===== src/rtl/uart_tx_arbiter.sv =====
// uart_tx_arbiter: shares one UART transmitter between N_REQ byte producers.
// Round-robin grant in IDLE, one-cycle run pulse in ISSUE, then WAIT holds
// off the next grant for FRAME_CYCLES cycles while the UART shifts the frame.

// Per-requester acceptance decode: one lane per requester.
module uart_tx_arb_lane #(
  parameter int ID_W = 2,
  parameter int LANE = 0
) (
  input  logic            grant,
  input  logic [ID_W-1:0] win,
  output logic            ready
);
  assign ready = grant && (win == ID_W'(LANE));
endmodule

module uart_tx_arbiter #(
  parameter int N_REQ        = 4,
  parameter int FRAME_CYCLES = 10,
  parameter int ID_W         = $clog2(N_REQ)
) (
  input  logic               CLK,
  input  logic               ASYNCRESETN,
  input  logic               enable,
  input  logic [N_REQ-1:0]   req_valid,
  input  logic [8*N_REQ-1:0] req_data,
  output logic [N_REQ-1:0]   req_ready,
  output logic               run,
  output logic [7:0]         message,
  output logic               busy,
  output logic [ID_W-1:0]    grant_id,
  output logic [15:0]        frame_count
);

  localparam int CNT_W = $clog2(FRAME_CYCLES);

  typedef enum logic [1:0] {ST_IDLE, ST_ISSUE, ST_WAIT} state_t;

  state_t                  state, state_nxt;
  logic                    grant;
  logic [ID_W-1:0]         last;
  logic [CNT_W-1:0]        cnt;
  logic [N_REQ-1:0]        rot;
  logic [ID_W-1:0]         j;
  logic [ID_W:0]           sum;
  logic [ID_W-1:0]         win;
  logic [N_REQ-1:0][7:0]   data_v;

  assign data_v = req_data;

  // Rotate valids so bit 0 is the requester right after the last winner.
  assign rot = N_REQ'({req_valid, req_valid} >> ({1'b0, last} + 1'b1));

  // Lowest set bit of the rotated vector is the round-robin winner offset.
  always_comb begin
    j = '0;
    for (int k = N_REQ - 1; k >= 0; k--)
      if (rot[k]) j = ID_W'(k);
  end

  // Undo the rotation: winner = (last + 1 + j) mod N_REQ, at most one wrap.
  assign sum = {1'b0, last} + {1'b0, j} + 1'b1;
  assign win = (sum >= (ID_W+1)'(N_REQ)) ? ID_W'(sum - (ID_W+1)'(N_REQ))
                                          : sum[ID_W-1:0];

  // FSM state register.
  always_ff @(posedge CLK or negedge ASYNCRESETN) begin
    if (!ASYNCRESETN) state <= ST_IDLE;
    else              state <= state_nxt;
  end

  // Next-state logic; grant only in IDLE with enable and a pending request.
  always_comb begin
    state_nxt = state;
    grant     = 1'b0;
    case (state)
      ST_IDLE: begin
        if (enable && (|req_valid)) begin
          grant     = 1'b1;
          state_nxt = ST_ISSUE;
        end
      end
      ST_ISSUE: state_nxt = ST_WAIT;
      ST_WAIT:  if (cnt == '0) state_nxt = ST_IDLE;
      default:  state_nxt = ST_IDLE;
    endcase
  end

  // One-hot acceptance pulse, combinational from the grant decision.
  for (genvar g = 0; g < N_REQ; g++) begin : g_lane
    uart_tx_arb_lane #(.ID_W(ID_W), .LANE(g)) u_lane (
      .grant (grant),
      .win   (win),
      .ready (req_ready[g])
    );
  end

  // Registered outputs, RR pointer and frame timer.
  always_ff @(posedge CLK or negedge ASYNCRESETN) begin
    if (!ASYNCRESETN) begin
      run         <= 1'b0;
      message     <= 8'h00;
      busy        <= 1'b0;
      grant_id    <= '0;
      frame_count <= 16'd0;
      cnt         <= '0;
      last        <= ID_W'(N_REQ - 1);
    end else begin
      // run is high exactly in ISSUE, busy whenever the FSM is not IDLE.
      run  <= grant;
      busy <= (state_nxt != ST_IDLE);
      if (grant) begin
        message  <= data_v[win];
        grant_id <= win;
        last     <= win;
      end
      case (state)
        ST_ISSUE: begin
          cnt         <= CNT_W'(FRAME_CYCLES - 1);
          frame_count <= frame_count + 16'd1;
        end
        ST_WAIT: if (cnt != '0) cnt <= cnt - 1'b1;
        default: ;
      endcase
    end
  end

endmodule


===== config.mk =====
export PLATFORM = ihp-sg13g2
export DESIGN_NAME = uart_tx_arbiter
export DESIGN_NICKNAME = d
export VERILOG_FILES = /design/src/rtl/uart_tx_arbiter.sv
export SDC_FILE = /design/constraint.sdc
export NUM_CORES = 1
export LEC_CHECK = 0
export ABC_CLOCK_PERIOD_IN_PS = 3400
export BUFFER_PORTS_ARGS = -buffer_cell sg13g2_buf_2
export CORE_MARGIN = 22
export CORE_UTILIZATION = 55
export DETAILED_ROUTE_END_ITERATION = 8
export HOLD_SLACK_MARGIN = 0.03
export PLACE_DENSITY = 0.87
export SETUP_SLACK_MARGIN = 0.3
export SLEW_MARGIN = 5
export SYNTH_ARGS = -nofsm -noshare
export SYNTH_HDL_FRONTEND = slang
export SYNTH_SLANG_ARGS = --single-unit

===== constraint.sdc =====
create_clock -name CLK -period 3.4 [get_ports CLK]
set_input_delay 0.68 -clock CLK [delete_from_list [all_inputs] [get_ports CLK]]
set_output_delay 0.68 -clock CLK [all_outputs]
set_load 0.005 [all_outputs]

===== ihp-sg13g2_excerpts/config.mk =====
# Excerpt of ihp-sg13g2/config.mk
# A value set with ?= is a default, which the design's own settings replace.
export DONT_USE_CELLS += \
sg13g2_lgcp_1 \
sg13g2_sighold \
sg13g2_slgcp_1 \
sg13g2_dfrbp_2
export MIN_ROUTING_LAYER    ?= Metal2
export MAX_ROUTING_LAYER    ?= Metal5

===== ihp-sg13g2_excerpts/tech.lef =====
# Excerpt of ihp-sg13g2/lef/sg13g2_tech.lef
LAYER Metal1
  TYPE ROUTING ;
  DIRECTION HORIZONTAL ;
  PITCH 0.42 ;
  WIDTH 0.16 ;
END Metal1
LAYER Metal2
  TYPE ROUTING ;
  DIRECTION VERTICAL ;
  PITCH 0.48 ;
  WIDTH 0.20 ;
END Metal2
LAYER Metal3
  TYPE ROUTING ;
  DIRECTION HORIZONTAL ;
  PITCH 0.42 ;
  WIDTH 0.20 ;
END Metal3
LAYER Metal4
  TYPE ROUTING ;
  DIRECTION VERTICAL ;
  PITCH 0.48 ;
  WIDTH 0.20 ;
END Metal4
LAYER Metal5
  TYPE ROUTING ;
  DIRECTION HORIZONTAL ;
  PITCH 0.42 ;
  WIDTH 0.20 ;
END Metal5
# Excerpt of ihp-sg13g2/lef/sg13g2_stdcell.lef
SITE CoreSite
  CLASS CORE ;
  SIZE 0.48 BY 3.78 ;
END CoreSite

===== ihp-sg13g2_excerpts/setRC.tcl =====
# Excerpt of ihp-sg13g2/setRC.tcl
# Resistance in kohm and capacitance in pF, per um of wire. Final timing uses extracted values instead.
set_layer_rc -layer Metal2 -resistance 2.53519E-03 -capacitance 1.69121E-04
set_layer_rc -layer Metal3 -resistance 1.54329E-03 -capacitance 1.82832E-04
set_layer_rc -layer Metal4 -resistance 6.31424E-04 -capacitance 1.66454E-04
set_layer_rc -layer Metal5 -resistance 6.84051E-04 -capacitance 8.57431E-05
set_wire_rc -signal -resistance 2.07259E-03 -capacitance 1.73072E-04
set_wire_rc -clock -resistance 2.48603E-03 -capacitance 1.44812E-04

===== ihp-sg13g2_excerpts/cells.lib =====
/* Excerpt of the cell library that the flow read, with its values unchanged. Cells: for some kinds
   of gate, the type with the most instances after synthesis of the first run. Some cells of the
   worst setup path after synthesis of the first run are included. Delay tables are given for some
   arcs of that path. Other cells, attributes and tables are omitted. */
/* ihp-sg13g2/lib/sg13g2_stdcell_typ_1p20V_25C.lib */
library (sg13g2_stdcell_typ_1p20V_25C) {
  delay_model : table_lookup;
  capacitive_load_unit (1,pf);
  leakage_power_unit : "1pW";
  time_unit : "1ns";
  voltage_unit : "1V";
  input_threshold_pct_fall : 50;
  input_threshold_pct_rise : 50;
  nom_temperature : 25;
  nom_voltage : 1.2;
  output_threshold_pct_fall : 50;
  output_threshold_pct_rise : 50;
  slew_lower_threshold_pct_fall : 20;
  slew_lower_threshold_pct_rise : 20;
  slew_upper_threshold_pct_fall : 80;
  slew_upper_threshold_pct_rise : 80;
  operating_conditions (sg13g2_stdcell_typ_1p20V_25C) {
    process : 1;
    temperature : 25;
    voltage : 1.2;
  }
  lu_table_template (TIMING_DELAY_7x7ds1) {
    variable_1 : input_net_transition;
    variable_2 : total_output_net_capacitance;
  }
  cell (sg13g2_a22oi_1) {
    area : 10.8486;
    cell_leakage_power : 138.865;
    pin (Y) {
      direction : "output";
      function : "!((A1*A2)+(B1*B2))";
    }
    pin (A1) {
      direction : "input";
      capacitance : 0.00310361;
      rise_capacitance : 0.00308057;
      fall_capacitance : 0.00312665;
    }
    pin (A2) {
      direction : "input";
      capacitance : 0.00309569;
      rise_capacitance : 0.00314706;
      fall_capacitance : 0.00304433;
    }
    pin (B1) {
      direction : "input";
      capacitance : 0.00303787;
      rise_capacitance : 0.00317505;
      fall_capacitance : 0.0029007;
    }
    pin (B2) {
      direction : "input";
      capacitance : 0.00301539;
      rise_capacitance : 0.00307879;
      fall_capacitance : 0.002952;
    }
  }
  cell (sg13g2_buf_1) {
    area : 7.2576;
    pin (X) {
      direction : "output";
      function : "A";
      timing () {
        related_pin : "A";
        timing_sense : positive_unate;
        timing_type : combinational;
        cell_rise (TIMING_DELAY_7x7ds1) {
          index_1 ("0.0186, 0.0966, 0.174, 0.3294, 0.6408, 1.263, 2.5074");
          index_2 ("0.001, 0.0234, 0.039, 0.0648, 0.108, 0.18, 0.3");
          values ( \
            "0.0497009, 0.115315, 0.158891, 0.230819, 0.350969, 0.551218, 0.884669", \
            "0.0829743, 0.149228, 0.192875, 0.26469, 0.385024, 0.585176, 0.91895", \
            "0.103788, 0.170779, 0.214343, 0.286279, 0.406452, 0.606907, 0.940268", \
            "0.132908, 0.202704, 0.246186, 0.317797, 0.437829, 0.63809, 0.971759", \
            "0.172056, 0.249008, 0.292117, 0.363637, 0.483223, 0.683356, 1.01661", \
            "0.224761, 0.315172, 0.358203, 0.429152, 0.5489, 0.747993, 1.08054", \
            "0.295565, 0.406667, 0.45348, 0.525325, 0.64542, 0.845755, 1.1786" \
          );
        }
      }
    }
    pin (A) {
      direction : "input";
      capacitance : 0.00226339;
      rise_capacitance : 0.00229273;
      fall_capacitance : 0.00223405;
    }
  }
  cell (sg13g2_dfrbpq_1) {
    area : 48.9888;
    cell_leakage_power : 510.516;
    pin (Q) {
      direction : "output";
      function : "IQ";
    }
    pin (CLK) {
      direction : "input";
      capacitance : 0.00276968;
      rise_capacitance : 0.00296935;
      fall_capacitance : 0.00253673;
    }
    pin (D) {
      direction : "input";
      capacitance : 0.00141962;
      rise_capacitance : 0.00140953;
      fall_capacitance : 0.00142972;
    }
    pin (RESET_B) {
      direction : "input";
      capacitance : 0.00508666;
      rise_capacitance : 0.00509659;
      fall_capacitance : 0.00507838;
    }
    ff (IQ,IQN) {
      clear : "RESET_B'";
      clocked_on : "CLK";
      next_state : "D";
    }
  }
  cell (sg13g2_inv_1) {
    area : 5.4432;
    cell_leakage_power : 63.0032;
    pin (Y) {
      direction : "output";
      function : "!(A)";
    }
    pin (A) {
      direction : "input";
      capacitance : 0.00286745;
      rise_capacitance : 0.0029192;
      fall_capacitance : 0.00281571;
    }
  }
  cell (sg13g2_nand3_1) {
    area : 9.072;
    pin (Y) {
      direction : "output";
      function : "!(A*B*C)";
      timing () {
        related_pin : "B";
        timing_sense : negative_unate;
        timing_type : combinational;
        cell_fall (TIMING_DELAY_7x7ds1) {
          index_1 ("0.0186, 0.0966, 0.174, 0.3294, 0.6408, 1.263, 2.5074");
          index_2 ("0.001, 0.0234, 0.039, 0.0648, 0.108, 0.18, 0.3");
          values ( \
            "0.0533148, 0.188643, 0.281644, 0.435409, 0.692412, 1.12095, 1.83511", \
            "0.0793009, 0.223065, 0.316535, 0.470481, 0.727995, 1.15692, 1.87092", \
            "0.0964369, 0.254611, 0.349713, 0.504202, 0.761771, 1.19054, 1.9057", \
            "0.119542, 0.308527, 0.411013, 0.569884, 0.82877, 1.25777, 1.97299", \
            "0.151558, 0.395689, 0.514605, 0.689952, 0.960926, 1.39386, 2.10871", \
            "0.19783, 0.52577, 0.675432, 0.886294, 1.19177, 1.65365, 2.38264", \
            "0.268195, 0.709684, 0.911292, 1.18024, 1.55747, 2.09096, 2.88425" \
          );
        }
      }
    }
    pin (A) {
      direction : "input";
      capacitance : 0.00287977;
      rise_capacitance : 0.00291574;
      fall_capacitance : 0.0028438;
    }
    pin (B) {
      direction : "input";
      capacitance : 0.00300949;
      rise_capacitance : 0.00311491;
      fall_capacitance : 0.00290407;
    }
    pin (C) {
      direction : "input";
      capacitance : 0.00297917;
      rise_capacitance : 0.00310025;
      fall_capacitance : 0.00285809;
    }
  }
  cell (sg13g2_nor2b_1) {
    area : 9.072;
    pin (Y) {
      direction : "output";
      function : "!(A+!B_N)";
      timing () {
        related_pin : "B_N";
        timing_sense : positive_unate;
        timing_type : combinational;
        cell_rise (TIMING_DELAY_7x7ds1) {
          index_1 ("0.0186, 0.0966, 0.174, 0.3294, 0.6408, 1.263, 2.5074");
          index_2 ("0.001, 0.0234, 0.039, 0.0648, 0.108, 0.18, 0.3");
          values ( \
            "0.0718906, 0.203199, 0.292994, 0.441362, 0.689935, 1.10338, 1.79305", \
            "0.105429, 0.236985, 0.327056, 0.475574, 0.724119, 1.13847, 1.82787", \
            "0.126989, 0.258726, 0.348764, 0.49739, 0.746092, 1.15988, 1.85035", \
            "0.15766, 0.290193, 0.380441, 0.529099, 0.777586, 1.19165, 1.88131", \
            "0.199678, 0.335331, 0.425212, 0.574097, 0.822785, 1.23694, 1.92687", \
            "0.257633, 0.399417, 0.489182, 0.638048, 0.887326, 1.3009, 1.99071", \
            "0.33249, 0.488753, 0.578974, 0.728364, 0.977157, 1.39116, 2.08124" \
          );
        }
      }
    }
    pin (A) {
      direction : "input";
      capacitance : 0.00292348;
      rise_capacitance : 0.00299738;
      fall_capacitance : 0.00284958;
    }
    pin (B_N) {
      direction : "input";
      capacitance : 0.00226593;
      rise_capacitance : 0.00229613;
      fall_capacitance : 0.00223574;
    }
  }
}

Cells and area after synthesis of the first run, for the excerpt's cell types
Instances and area
  dfrbpq_1: count 35, area of all instances 1714.6 µm²
  a22oi_1: count 17, area of all instances 184.4 µm²
  inv_1: count 14, area of all instances 76.2 µm²
  nand3_1: count 8, area of all instances 72.6 µm²
  nor2b_1: count 8, area of all instances 72.6 µm²
  buf_1: count 6, area of all instances 43.5 µm²
  types not in the excerpt (23): count 113, area of all instances 1215.6 µm²
  total: count 201, area of all instances 3379.6 µm²

Cell delays on the worst setup path before layout of the first run
Ideal clock, no wire load.
Launch
  path kind: input to output
  arrival at the input port: 0.6800 ns
Arc by arc
  buf_1: arc A->X, edge in and out rise->rise, input slew 0.0000 ns, fanout 10, load 0.0290 pF, cell delay 0.1228 ns, arrival at the output 0.8028 ns
  nor2_1: arc A->Y, edge in and out rise->fall, input slew 0.1261 ns, fanout 2, load 0.0057 pF, cell delay 0.0738 ns, arrival at the output 0.8766 ns
  nand2_1: arc B->Y, edge in and out fall->rise, input slew 0.0484 ns, fanout 1, load 0.0031 pF, cell delay 0.0430 ns, arrival at the output 0.9196 ns
  nand3_1: arc B->Y, edge in and out rise->fall, input slew 0.0321 ns, fanout 1, load 0.0026 pF, cell delay 0.0674 ns, arrival at the output 0.9870 ns
  buf_2: arc A->X, edge in and out fall->fall, input slew 0.0484 ns, fanout 6, load 0.0166 pF, cell delay 0.0960 ns, arrival at the output 1.0830 ns
  a221oi_1: arc C1->Y, edge in and out fall->rise, input slew 0.0391 ns, fanout 3, load 0.0079 pF, cell delay 0.1204 ns, arrival at the output 1.2034 ns
  nor2b_1: arc B_N->Y, edge in and out rise->rise, input slew 0.1684 ns, fanout 1, load 0.0023 pF, cell delay 0.1330 ns, arrival at the output 1.3364 ns
  buf_1: arc A->X, edge in and out rise->rise, input slew 0.0408 ns, fanout 1, load 0.0050 pF, cell delay 0.0709 ns, arrival at the output 1.4073 ns
At the end point
  data arrival time: 1.4073 ns
  data required time: 2.7200 ns
  setup slack: 1.3127 ns

==> results of run 1 <==
==> worst register-to-register path: stages, from the launching register on <==
cell	delay [ns]
dfrbpq_1	0.23
buf_1	0.15
nor4_1	0.16
a221oi_1	0.07
o21ai_1	0.16
buf_1	0.22
a22oi_1	0.12
a22oi_1	0.10
==> path summary, 6_finish.rpt <==
kind	to
min in group asynchronous	frame_count[4]$_DFFE_PN0P_
hold / removal	frame_count[15]$_DFFE_PN0P_
hold reg to reg	frame_count[15]$_DFFE_PN0P_
setup reg to reg	message[6]$_DFFE_PN0P_
max in group asynchronous	cnt[2]$_DFFE_PN0P_
setup / recovery	req_ready[3]
==> per-layer routing <==
| layer | global-route usage (%) | up-vias |
|---|---|---|
| Metal3 | 10.3 | 42 |
| Metal2 | 18.2 | 714 |
| Metal5 | 0 | - |
| Metal1 | - | 905 |
| Metal4 | 0 | 0 |
==> per-stage QoR <==
step | setup WS [ns] | hold WS (ns) | total power [uW] | instances
6_report | 1.08 | 0.283 | 1370 | 285
5_1_grt | 0.981 | 0.289 | 1450 | 285
4_1_cts | 1.08 | 0.285 | 1380 | 285
3_5_place_dp | 1.08 | 0.272 | 1190 | 271
3_3_place_gp | 1.16 | 0.269 | 1170 | 271
2_1_floorplan | 1.31 | 0.268 | 1030 | 201
==> cells in the mapped netlist (all sizes together) (2+ instances only) <==
cell type and instances:
a21o 2, a21oi 9, a221oi 12, a22oi 17, and2 5, and4 2, buf 17, dfrbpq 35
inv 14, nand2 10, nand2b 6, nand3 8, nand4 3, nor2 10, nor2b 8, nor3 7
nor4 3, o21ai 11, or3 2, xnor2 12, xor2 5
==> registers in the layout, indices dropped and copies added (netlist names) <==
signal       cells
message          8
grant_id         2
frame_count     16
last             2
state            2
cnt              4
busy             1
==> report_power, final <==
group | switching (uW) | internal [uW] | total [uW]
logic | 191 | 180 | 371
registers | 73.2 | 732 | 805
clock network | 95.2 | 101 | 197
total | 360 | 1010 | 1370
==> cell families after synthesis <==
family,Yosys count,synth area share [%]
AO/OA/AOI/OAI,51,16.7
XOR/XNOR,17,7.30
buffers and inverters,31,6.93
flip-flops,35,50.7
AND/OR/NAND/NOR,67,18.3
==> layout make-up <==
class	count	area (um2)	share of cell area, %
sequential	35	1710	41.4
multi-input combinational	135	1430	34.6
timing repair buffer	87	758	18.3
clock buffer	9	131	3.16
inverter	14	76.2	1.84
clock inverter	5	27.2	0.658
==> cell usage in the layout, fill, tap and decap left out, drive strengths merged, types with 7 or more instances in the layout <==
cell    synthesis  routed
a21oi           9       9
a221oi         12      12
a22oi          17      17
buf            17      96
dfrbpq         35      35
inv            14      19
nand2          10      10
nand3           8       8
nor2           10      10
nor2b           8       8
nor3            7       7
o21ai          11      11
xnor2          12      12
==> metrics, run 1 <==
Most used DFF post-synth dfrbpq_1; maximum root-to-sink buffer count 2; Die Ht 122 um; die area 15000 um2; CP Class input port to primary output; final instance area 4140 um2; First-pass DRT Iterations 4; all-layer global routing usage 6.87%; CTS Buf Count 9; Layout Skew 0.00501 ns; crit path cell chain buf_2, nor2_1, nand2_1, nand3_1, buf_1, a221oi_1, nor2b_1, buf_2; Hold-fix buffers, CTS 0; status completed; unrepaired setup endpoints after global routing no; number of cells on the critical path 8; min Tclk post-route 2.32 ns; Rows 20; top cells by area, synth dfrbpq_1 51%, a22oi_1 5.5%, a221oi_1 5.2%; initial antenna violation count 0; detailed placer's ending HPWL 5940 um; pin count of the biggest net entering global routing 9; TritonCTS clock tree built; Metal3 wire length 3040 um; ANT nets after route 0; wire per inst 25.3 um; Worst Setup SP req_valid[0]; Clock transition at path regs 0.04 ns; final slew viol count 0; Critical Path RT 2.72 ns; Final Cycle Share 68.2%; post-synthesis sequential area ratio 50.7%; vias in the first global route 1711; Slew headroom 87.6%; crit-path max cell delay 0.21 ns; # IOs 71; Buf/Inv on CP 3; Hold Path Class register to register; uppermost layer routed Metal4; reg2reg setup slack 2.06 ns; drc violations 0; Metal2 Wirelength 4000 um; Worst-Skew Late Latency 0.22 ns; P&R area growth vs syn 22.4%; flops & latches, synth 35; final setup vio count 0; share of cells above drive strength 1 28.8%; LEAKAGE 0.131 uW; filler instances 307; vias post-DR 1661; post-synth top area share 50.7%; total gr overflow 0; crit path DAT 1.64 ns; post-cts sizing count 0; post-CTS setup buffer count 0; Worst path most repeated cell buf_2; IO buf count 70; final core utilization 70.0%; Power Dens Cells 332 nW/um2; RePlAce Congestion 0.549; starting density of the core 57.1%; Worst path slowest cell nand3_1; max-fanout violation count 0; endpoint type of the worst setup path primary output; clk sink count 35; # Taps 0; WL Metal4 173 um; Sum Neg Setup Slack 0 ns; DIE WIDTH 122 um; worst slew pin tran 0.311 ns; Routed WL 7220 um; vias per cell 5.83; Core Region 5910 um2; maximum VDD drop 2.38 mV; delay-heaviest family, CP simple AND/OR/NAND/NOR gates; violation count after the first detailed-route iteration 141; Worst Path Max Fanout 6; Final Hold Viols 0; Placed Area 3980 um2; top cell type by total area after synthesis dfrbpq_1; Post-Synthesis Cells 201; Max-cap violations 0; Syn Area/Cell 16.8 um2; hold path depth 1; fin nets 321; CP Launch Type input port; Synth warnings 1; Root Driver buf_4; Syn Nets 240; HP Start frame_count[15]$_DFFE_PN0P_; global-route wire length before repair 11100 um; ant diodes 0; worst reg2reg path startpoint last[0]$_DFFE_PN1P_; H-tree Lvls 3; post-synth cell types 29; Fmax 431 MHz; R2R cell count 7; post-synthesis cell area 3380 um2
Power figures use the tool's default switching activity.
==> run 2: changes to the inputs <==
Settings changed: ABC_AREA set to 1, ABC_CLOCK_PERIOD_IN_PS 3400 to 2060, CORE_UTILIZATION 55 to 47, PLACE_DENSITY 0.87 to 0.78.
Clock period 3.4 ns to 2.06 ns, I/O delays scaled along.
==> run 2 against run 1 <==
- combinational power rose to 3.6 times the previous value
- flip-flop and latch count did not move
- critical path depth is 3 higher
- hold slack better by 0.0093 ns
- register-to-register slack worse by 1.6 ns
- die area up 16%
- setup slack lost 0.73 ns
- synthesized area increased by 6.5%
- clock power is 64% higher
- sequential power rose by 65%
- critical endpoint unchanged
- clock skew fell by 0.00073 ns
- total power grew 120%
==> metrics, run 2 <==
status completed; Synth warnings 1 (unchanged); fin nets 405 (+26%); post-synthesis cell area 3600 um2 (+6.5%); total gr overflow 0 (unchanged); unrepaired setup endpoints after global routing no; Final WS setup 0.349 ns (-0.731 ns); CP Class register to primary output; final setup vio count 0 (unchanged); Core Region 7260 um2 (+23%); share of cells above drive strength 1 30.4% (+1.6 points); filler instances 408 (+33%); die area 17300 um2 (+16%); WL Metal4 157 um (-9.2%); Rows 22 (+10%); final slew viol count 0 (unchanged); top cells by count, synth 54 x nand2_1, 42 x nor2_1, 38 x inv_1; initial antenna violation count 0 (unchanged); Worst path most repeated cell nand2_1; Max-cap violations 0 (unchanged); Fmax 584 MHz; commonest non-fill, non-tap cell in the layout buf_2; combined area of the multi-input logic cells 1670 um2 (+16%); Metal2 Wirelength 4380 um (+9.6%); crit path cell chain buf_1, nand2_1, nand3_1, nand2_2, nand3_1, nand2_1, nand2_2, nand2_1, nand2_1, nor2_2, buf_2; IO buf count 70 (unchanged); ant diodes 0 (unchanged); RePlAce Congestion 0.537 (-2.1%); Root Driver buf_4; final instance area 4640 um2 (+12%); Placed Area 4290 um2 (+7.8%); crit path DAT 1.30 ns (-0.34 ns); P&R area growth vs syn 28.8%; Largest register FFs 16 (unchanged); Worst Path Max Fanout 6 (unchanged); LEAKAGE 0.187 uW (+42%); violation count after the first detailed-route iteration 79 (-44%); flops & latches, synth 35 (unchanged); most frequent cells in the layout 72 x buf_2, 40 x nor2_1, 39 x inv_1, 39 x nand2_1, 33 x dfrbpq_1; # IOs 71 (unchanged); Worst path slowest cell dfrbpq_2; Total Power 3000 uW (+120%); Die Ht 132 um (+7.5%); hold path depth 1 (unchanged); post-synth top area share 47.6% (-3.1 points); all-layer global routing usage 5.94% (-0.93 points); R2R cell count 17 (+10); DIE WIDTH 132 um (+7.5%); maximum VDD drop 7.47 mV (+210%); detailed placer's ending HPWL 5980 um (+0.70%); global-route wire length before repair 11700 um (+5.3%); Sum Neg Setup Slack 0 ns (unchanged); uppermost layer routed Metal4; top cell type by total area after synthesis dfrbpq_1; First-pass DRT Iterations 4 (unchanged); Layout Skew 0.00428 ns (-0.000731 ns); endpoint type of the worst setup path primary output; largest reg by FF count frame_count; min Tclk post-route 1.71 ns; most common cell in the netlist nand2_1; CTS Buf Count 9 (unchanged); top cells by area, synth dfrbpq_1 48%, nand2_1 11%, nor2_1 8.5%; pin count of the biggest net entering global routing 9 (unchanged); wire per inst 20.7 um (-18%); Slew headroom 90.0% (+2.4 points); Syn Area/Cell 13.4 um2 (-20%); post-synthesis sequential area ratio 47.6% (-3.1 points); ANT nets after route 0 (unchanged); Routed WL 7630 um (+5.8%); Metal3 wire length 3090 um (+1.6%); CP Launch Type register; # Taps 0 (unchanged); vias per cell 5.05 (-13%); vias post-DR 1865 (+12%); starting density of the core 49.6% (-7.6 points); Most used DFF post-synth dfrbpq_1; drc violations 0 (unchanged); maximum root-to-sink buffer count 2 (unchanged); Hold Path Class register to register; H-tree Lvls 3 (unchanged); post-synth cell types 20 (-31%); Final Cycle Share 83.1%; Clock transition at path regs 0.04 ns (about the same); worst slew pin tran 0.250 ns (-0.0606 ns); Final Hold Viols 0 (unchanged); Power Dens Cells 647 nW/um2 (+95%); max-fanout violation count 0 (unchanged); Syn Nets 307 (+28%); Post-Synthesis Cells 268 (+33%); Worst-Skew Late Latency 0.21 ns (about the same); TritonCTS clock tree built; crit-path max cell delay 0.22 ns (about the same); vias in the first global route 1909 (+12%); Critical Path RT 1.65 ns (-1.07 ns); clk sink count 35 (unchanged); Placement Setup Slack 0.226 ns (-0.856 ns); Regs by FF count frame_count (16), message (8), cnt (4); register area 1720 um2 (+0.21%)
[run 2: cell types whose count changed after synthesis, sizes merged, moves of 5 or more]
cell,previous run,this run
nand2,10,55
nor2,10,42
inv,14,39
nand3,8,29
a22oi,17,1
nor3,7,22
a221oi,12,0
buf,17,10
xnor2,12,5
nand2b,6,0
o21ai,11,5
and2,5,0
[run 2: per-stage QoR]
stage	util [%]	hold slack (ns)	std cells
floorplan	-	0.270	268
global placement	59.1	0.281	345
detailed placement	59.1	0.283	345
CTS	61.7	0.294	360
global route	63.8	0.310	369
finish	63.8	0.293	369
[run 2: final timing paths]
kind | from | end | slack [ns]
worst max register to register | last[0]$_DFFE_PN1P_ | message[6]$_DFFE_PN0P_ | 0.42
worst min register to register | frame_count[5]$_DFFE_PN0P_ | frame_count[5]$_DFFE_PN0P_ | 0.29
worst max-delay path | last[0]$_DFFE_PN1P_ | req_ready[3] | 0.35
max in group asynchronous | ASYNCRESETN | message[3]$_DFFE_PN0P_ | 1.16
worst min-delay path | frame_count[5]$_DFFE_PN0P_ | frame_count[5]$_DFFE_PN0P_ | 0.29
min in group asynchronous | ASYNCRESETN | cnt[1]$_DFFE_PN0P_ | 0.43
[run 2: timing repair]
action	in CTS	in global routing
resized for setup	7	19
pin swaps	1	5
hold buffers	0	0
setup buffers	1	9
endpoints found under the setup margin	6	7
[run 2: worst max-delay path, delay by kind of cell, from the launching register on]
family                 cells  cell delay, ns
buffers and inverters      2            0.17
and+or+nand+nor            9            0.69
DFF                        1            0.22
[run 2: power by group]
group          total [uW]  switching (uW)  internal, uW
clock network         324             156           167
registers            1330            98.0          1230
logic                1350             788           561
[run 2: cell type report]
type	count	share of cell area [%]
Sequential cell	35	37.1
Inverter	39	4.93
Multi-Input combinational cell	184	35.9
Timing Repair Buffer	97	18.7
Clock inverter	5	0.587
Clock buffer	9	2.82
[run 2: cells by family (layout without fill, tap and decap cells)]
family	after synthesis	in the layout	share of synthesized area, %
AOI/OAI and AO/OA	14	14	3.78
and+or+nand+nor	160	160	36.5
xor gates and xnor gates	10	10	4.03
buffers and inverters	49	150	8.06
DFF	35	35	47.6
[run 2: routing by layer]
metal,global-route usage [%],vias up
Metal4,0,0
Metal1,-,1072
Metal5,0,-
Metal3,8.98,29
Metal2,15.6,764
==> run 3: changes to the inputs <==
Settings changed: ABC_AREA 1 to 0, ABC_CLOCK_PERIOD_IN_PS 2060 to 1650, CORE_UTILIZATION 47 to 51, PLACE_DENSITY 0.78 to 0.81.
Clock period 2.06 ns to 1.65 ns, I/O delays scaled along.
==> run 3 against run 2 <==
- sequential share of layout area rose by 1.1 points
- hold slack worse by 0.010 ns
- global-route usage grew 0.65 points
- core utilization rose by 6.1 points
- combinational power shrank 25%
- critical path type is now input port to register
- largest cell class unchanged
==> metrics, run 3 (same netlist as run 1, synthesis figures left out) <==
DIE WIDTH 125 um (-4.7%); maximum root-to-sink buffer count 2 (unchanged); P&R area growth vs syn 33.2%; CP Launch Type input port; endpoint type of the worst setup path register; violation count after the first detailed-route iteration 137 (+73%); Sequential Power Share 54.0% (+9.8 points); Core Region 6440 um2 (-11%); Rows 21 (-4.5%); Worst Path Max Fanout 5 (-1); Final Cycle Share 87.8%; Critical Path RT 1.76 ns (+0.11 ns); maximum VDD drop 9.92 mV (+33%); CP Class input port to register; commonest non-fill, non-tap cell in the layout buf_2; Clock transition at path regs 0.04 ns (about the same); Sum Neg Setup Slack 0 ns (unchanged); most frequent cells in the layout 80 x buf_2, 32 x dfrbpq_1, 25 x buf_1; reg-to-reg endpoint grant_id[1]$_DFFE_PN0P_; HP Start frame_count[15]$_DFFE_PN0P_; Clock Power Share 13.1% (+2.3 points); final slew viol count 0 (unchanged); vias per cell 5.89 (+17%); WL Metal4 252 um (+61%); status completed; Final Hold Viols 0 (unchanged); final setup vio count 0 (unchanged); filler instances 318 (-22%); Slew headroom 86.8% (-3.2 points); clk sink count 35 (unchanged); ant diodes 0 (unchanged); largest reg by FF count frame_count; share of cells above drive strength 1 36.3% (+6.0 points); # IOs 71 (unchanged); Hold Path Class register to register; worst slew pin tran 0.331 ns (+0.0804 ns); CTS Buf Count 9 (unchanged); First-pass DRT Iterations 4 (unchanged); Fmax 690 MHz; Combinational Power Share 32.9% (-12 points); die area 15700 um2 (-9.1%); Die Ht 125 um (-4.7%); vias in the first global route 1695 (-11%); # Taps 0 (unchanged); Layout Skew 0.00560 ns (+0.00132 ns); Regs by FF count frame_count (16), message (8), cnt (4); Metal3 wire length 2960 um (-4.3%); R2R cell count 13 (-4); RePlAce Congestion 0.528 (-1.7%); global-route wire length before repair 11300 um (-3.7%); total gr overflow 0 (unchanged); crit path DAT 1.56 ns (+0.26 ns); Routed WL 7830 um (+2.6%); worst hold endpoint frame_count[15]$_DFFE_PN0P_; min Tclk post-route 1.45 ns; initial antenna violation count 0 (unchanged); pin count of the biggest net entering global routing 9 (unchanged); switching power 806 uW (-23%); reg2reg setup slack 0.23 ns (-0.19 ns); Metal2 Wirelength 4610 um (+5.3%); wire per inst 25.2 um (+22%); register area 1720 um2 (+0.11%); hold path depth 1 (unchanged); Root Driver buf_4; ANT nets after route 0 (unchanged); IO buf count 70 (unchanged); vias post-DR 1833 (-1.7%); Worst-Skew Late Latency 0.23 ns (+0.02 ns); max-fanout violation count 0 (unchanged); LEAKAGE 0.151 uW (-19%); detailed placer's ending HPWL 5720 um (-4.4%); fin nets 347 (-14%); Power Dens Cells 680 nW/um2 (+5.2%); all-layer global routing usage 6.59% (+0.65 points); Max-cap violations 0 (unchanged); starting density of the core 52.5% (+2.9 points); H-tree Lvls 3 (unchanged); worst reg2reg path startpoint last[0]$_DFFE_PN1P_; TritonCTS clock tree built; switching fraction of total power 26.3% (-8.5 points); Hold-fix buffers, CTS 0 (unchanged); Pint 2260 uW (+15%); combined area of the multi-input logic cells 1480 um2 (-11%); hold_ws 0.283 ns (-0.0101 ns); unrepaired setup endpoints after global routing yes; Largest register FFs 16 (unchanged); drc violations 0 (unchanged)
==> run 3: cell count changes in the layout (fill, tap and decap cells not counted), sizes merged, moves of 7 or more <==
cell,delta
nor3,-15
a22oi,+16
nand2,-45
nor2,-32
inv,-25
buf,+16
nand3,-21
xnor2,+7
a221oi,+12
==> run 3: critical path, cell delays in order <==
cell	delay [ns]
buf_2	0.08
nor2_1	0.07
nand2_1	0.05
nand3_1	0.14
a221oi_1	0.16
buf_1	0.11
buf_2	0.07
buf_2	0.07
buf_2	0.07
buf_2	0.07
buf_1	0.06
buf_2	0.07
buf_1	0.06
buf_2	0.08
a21o_1	0.06
==> run 3: power by group through the flow <==
stage	clock [uW]	combinational (uW)	sequential [uW]
finish	403	1010	1650
global route	450	1110	1680
CTS	410	892	1660
detailed placement	0	771	1660
global placement	0	757	1660
floorplan	0	498	1630
==> run 3: area by class of cell <==
cell class	count	share of cell area, %
sequential	35	38.2
multi-input combinational	135	32.8
timing repair buffer	113	23.7
clock buffer	9	2.90
inverter	14	1.73
clock inverter	5	0.604
==> run 3: worst max path at each step <==
stage,startpoint,to,slack (ns),cells after the start
floorplan,req_valid[3],req_ready[3],0.31,8
global placement,req_valid[0],req_ready[3],0.23,7
detailed placement,req_valid[0],req_ready[3],0.20,7
CTS,last[0]$_DFFE_PN1P_,req_ready[0],0.28,6
global route,req_valid[0],req_ready[3],0.12,8
finish,req_valid[0],grant_id[1]$_DFFE_PN0P_,0.20,15
==> run 3: routing by layer <==
metal   GRT usage [%]  vias up  share of wire, %
Metal1              -      957                 -
Metal2           18.6      816                59
Metal3           8.95       60                38
Metal4              0        0               3.2
Metal5              0        -                 0
==> run 3: metrics by stage <==
step | cell area (um2) | std cells | util (%) | setup WS (ns) | total power (uW)
3_3_place_gp | 3980 | 271 | 61.9 | 0.228 | 2420
5_1_grt | 4500 | 311 | 69.9 | 0.121 | 3240
3_5_place_dp | 3980 | 271 | 61.9 | 0.203 | 2440
4_1_cts | 4370 | 305 | 67.8 | 0.284 | 2960
2_1_floorplan | 3390 | 201 | - | 0.311 | 2130
6_report | 4500 | 311 | 69.9 | 0.201 | 3060
==> run 3: what timing repair did <==
item                                    CTS  global route
setup buffers                            20             6
endpoints found under the setup margin    4            14
pin swaps                                 6            28
gates cloned                              0             0
gates resized for setup                  18            23
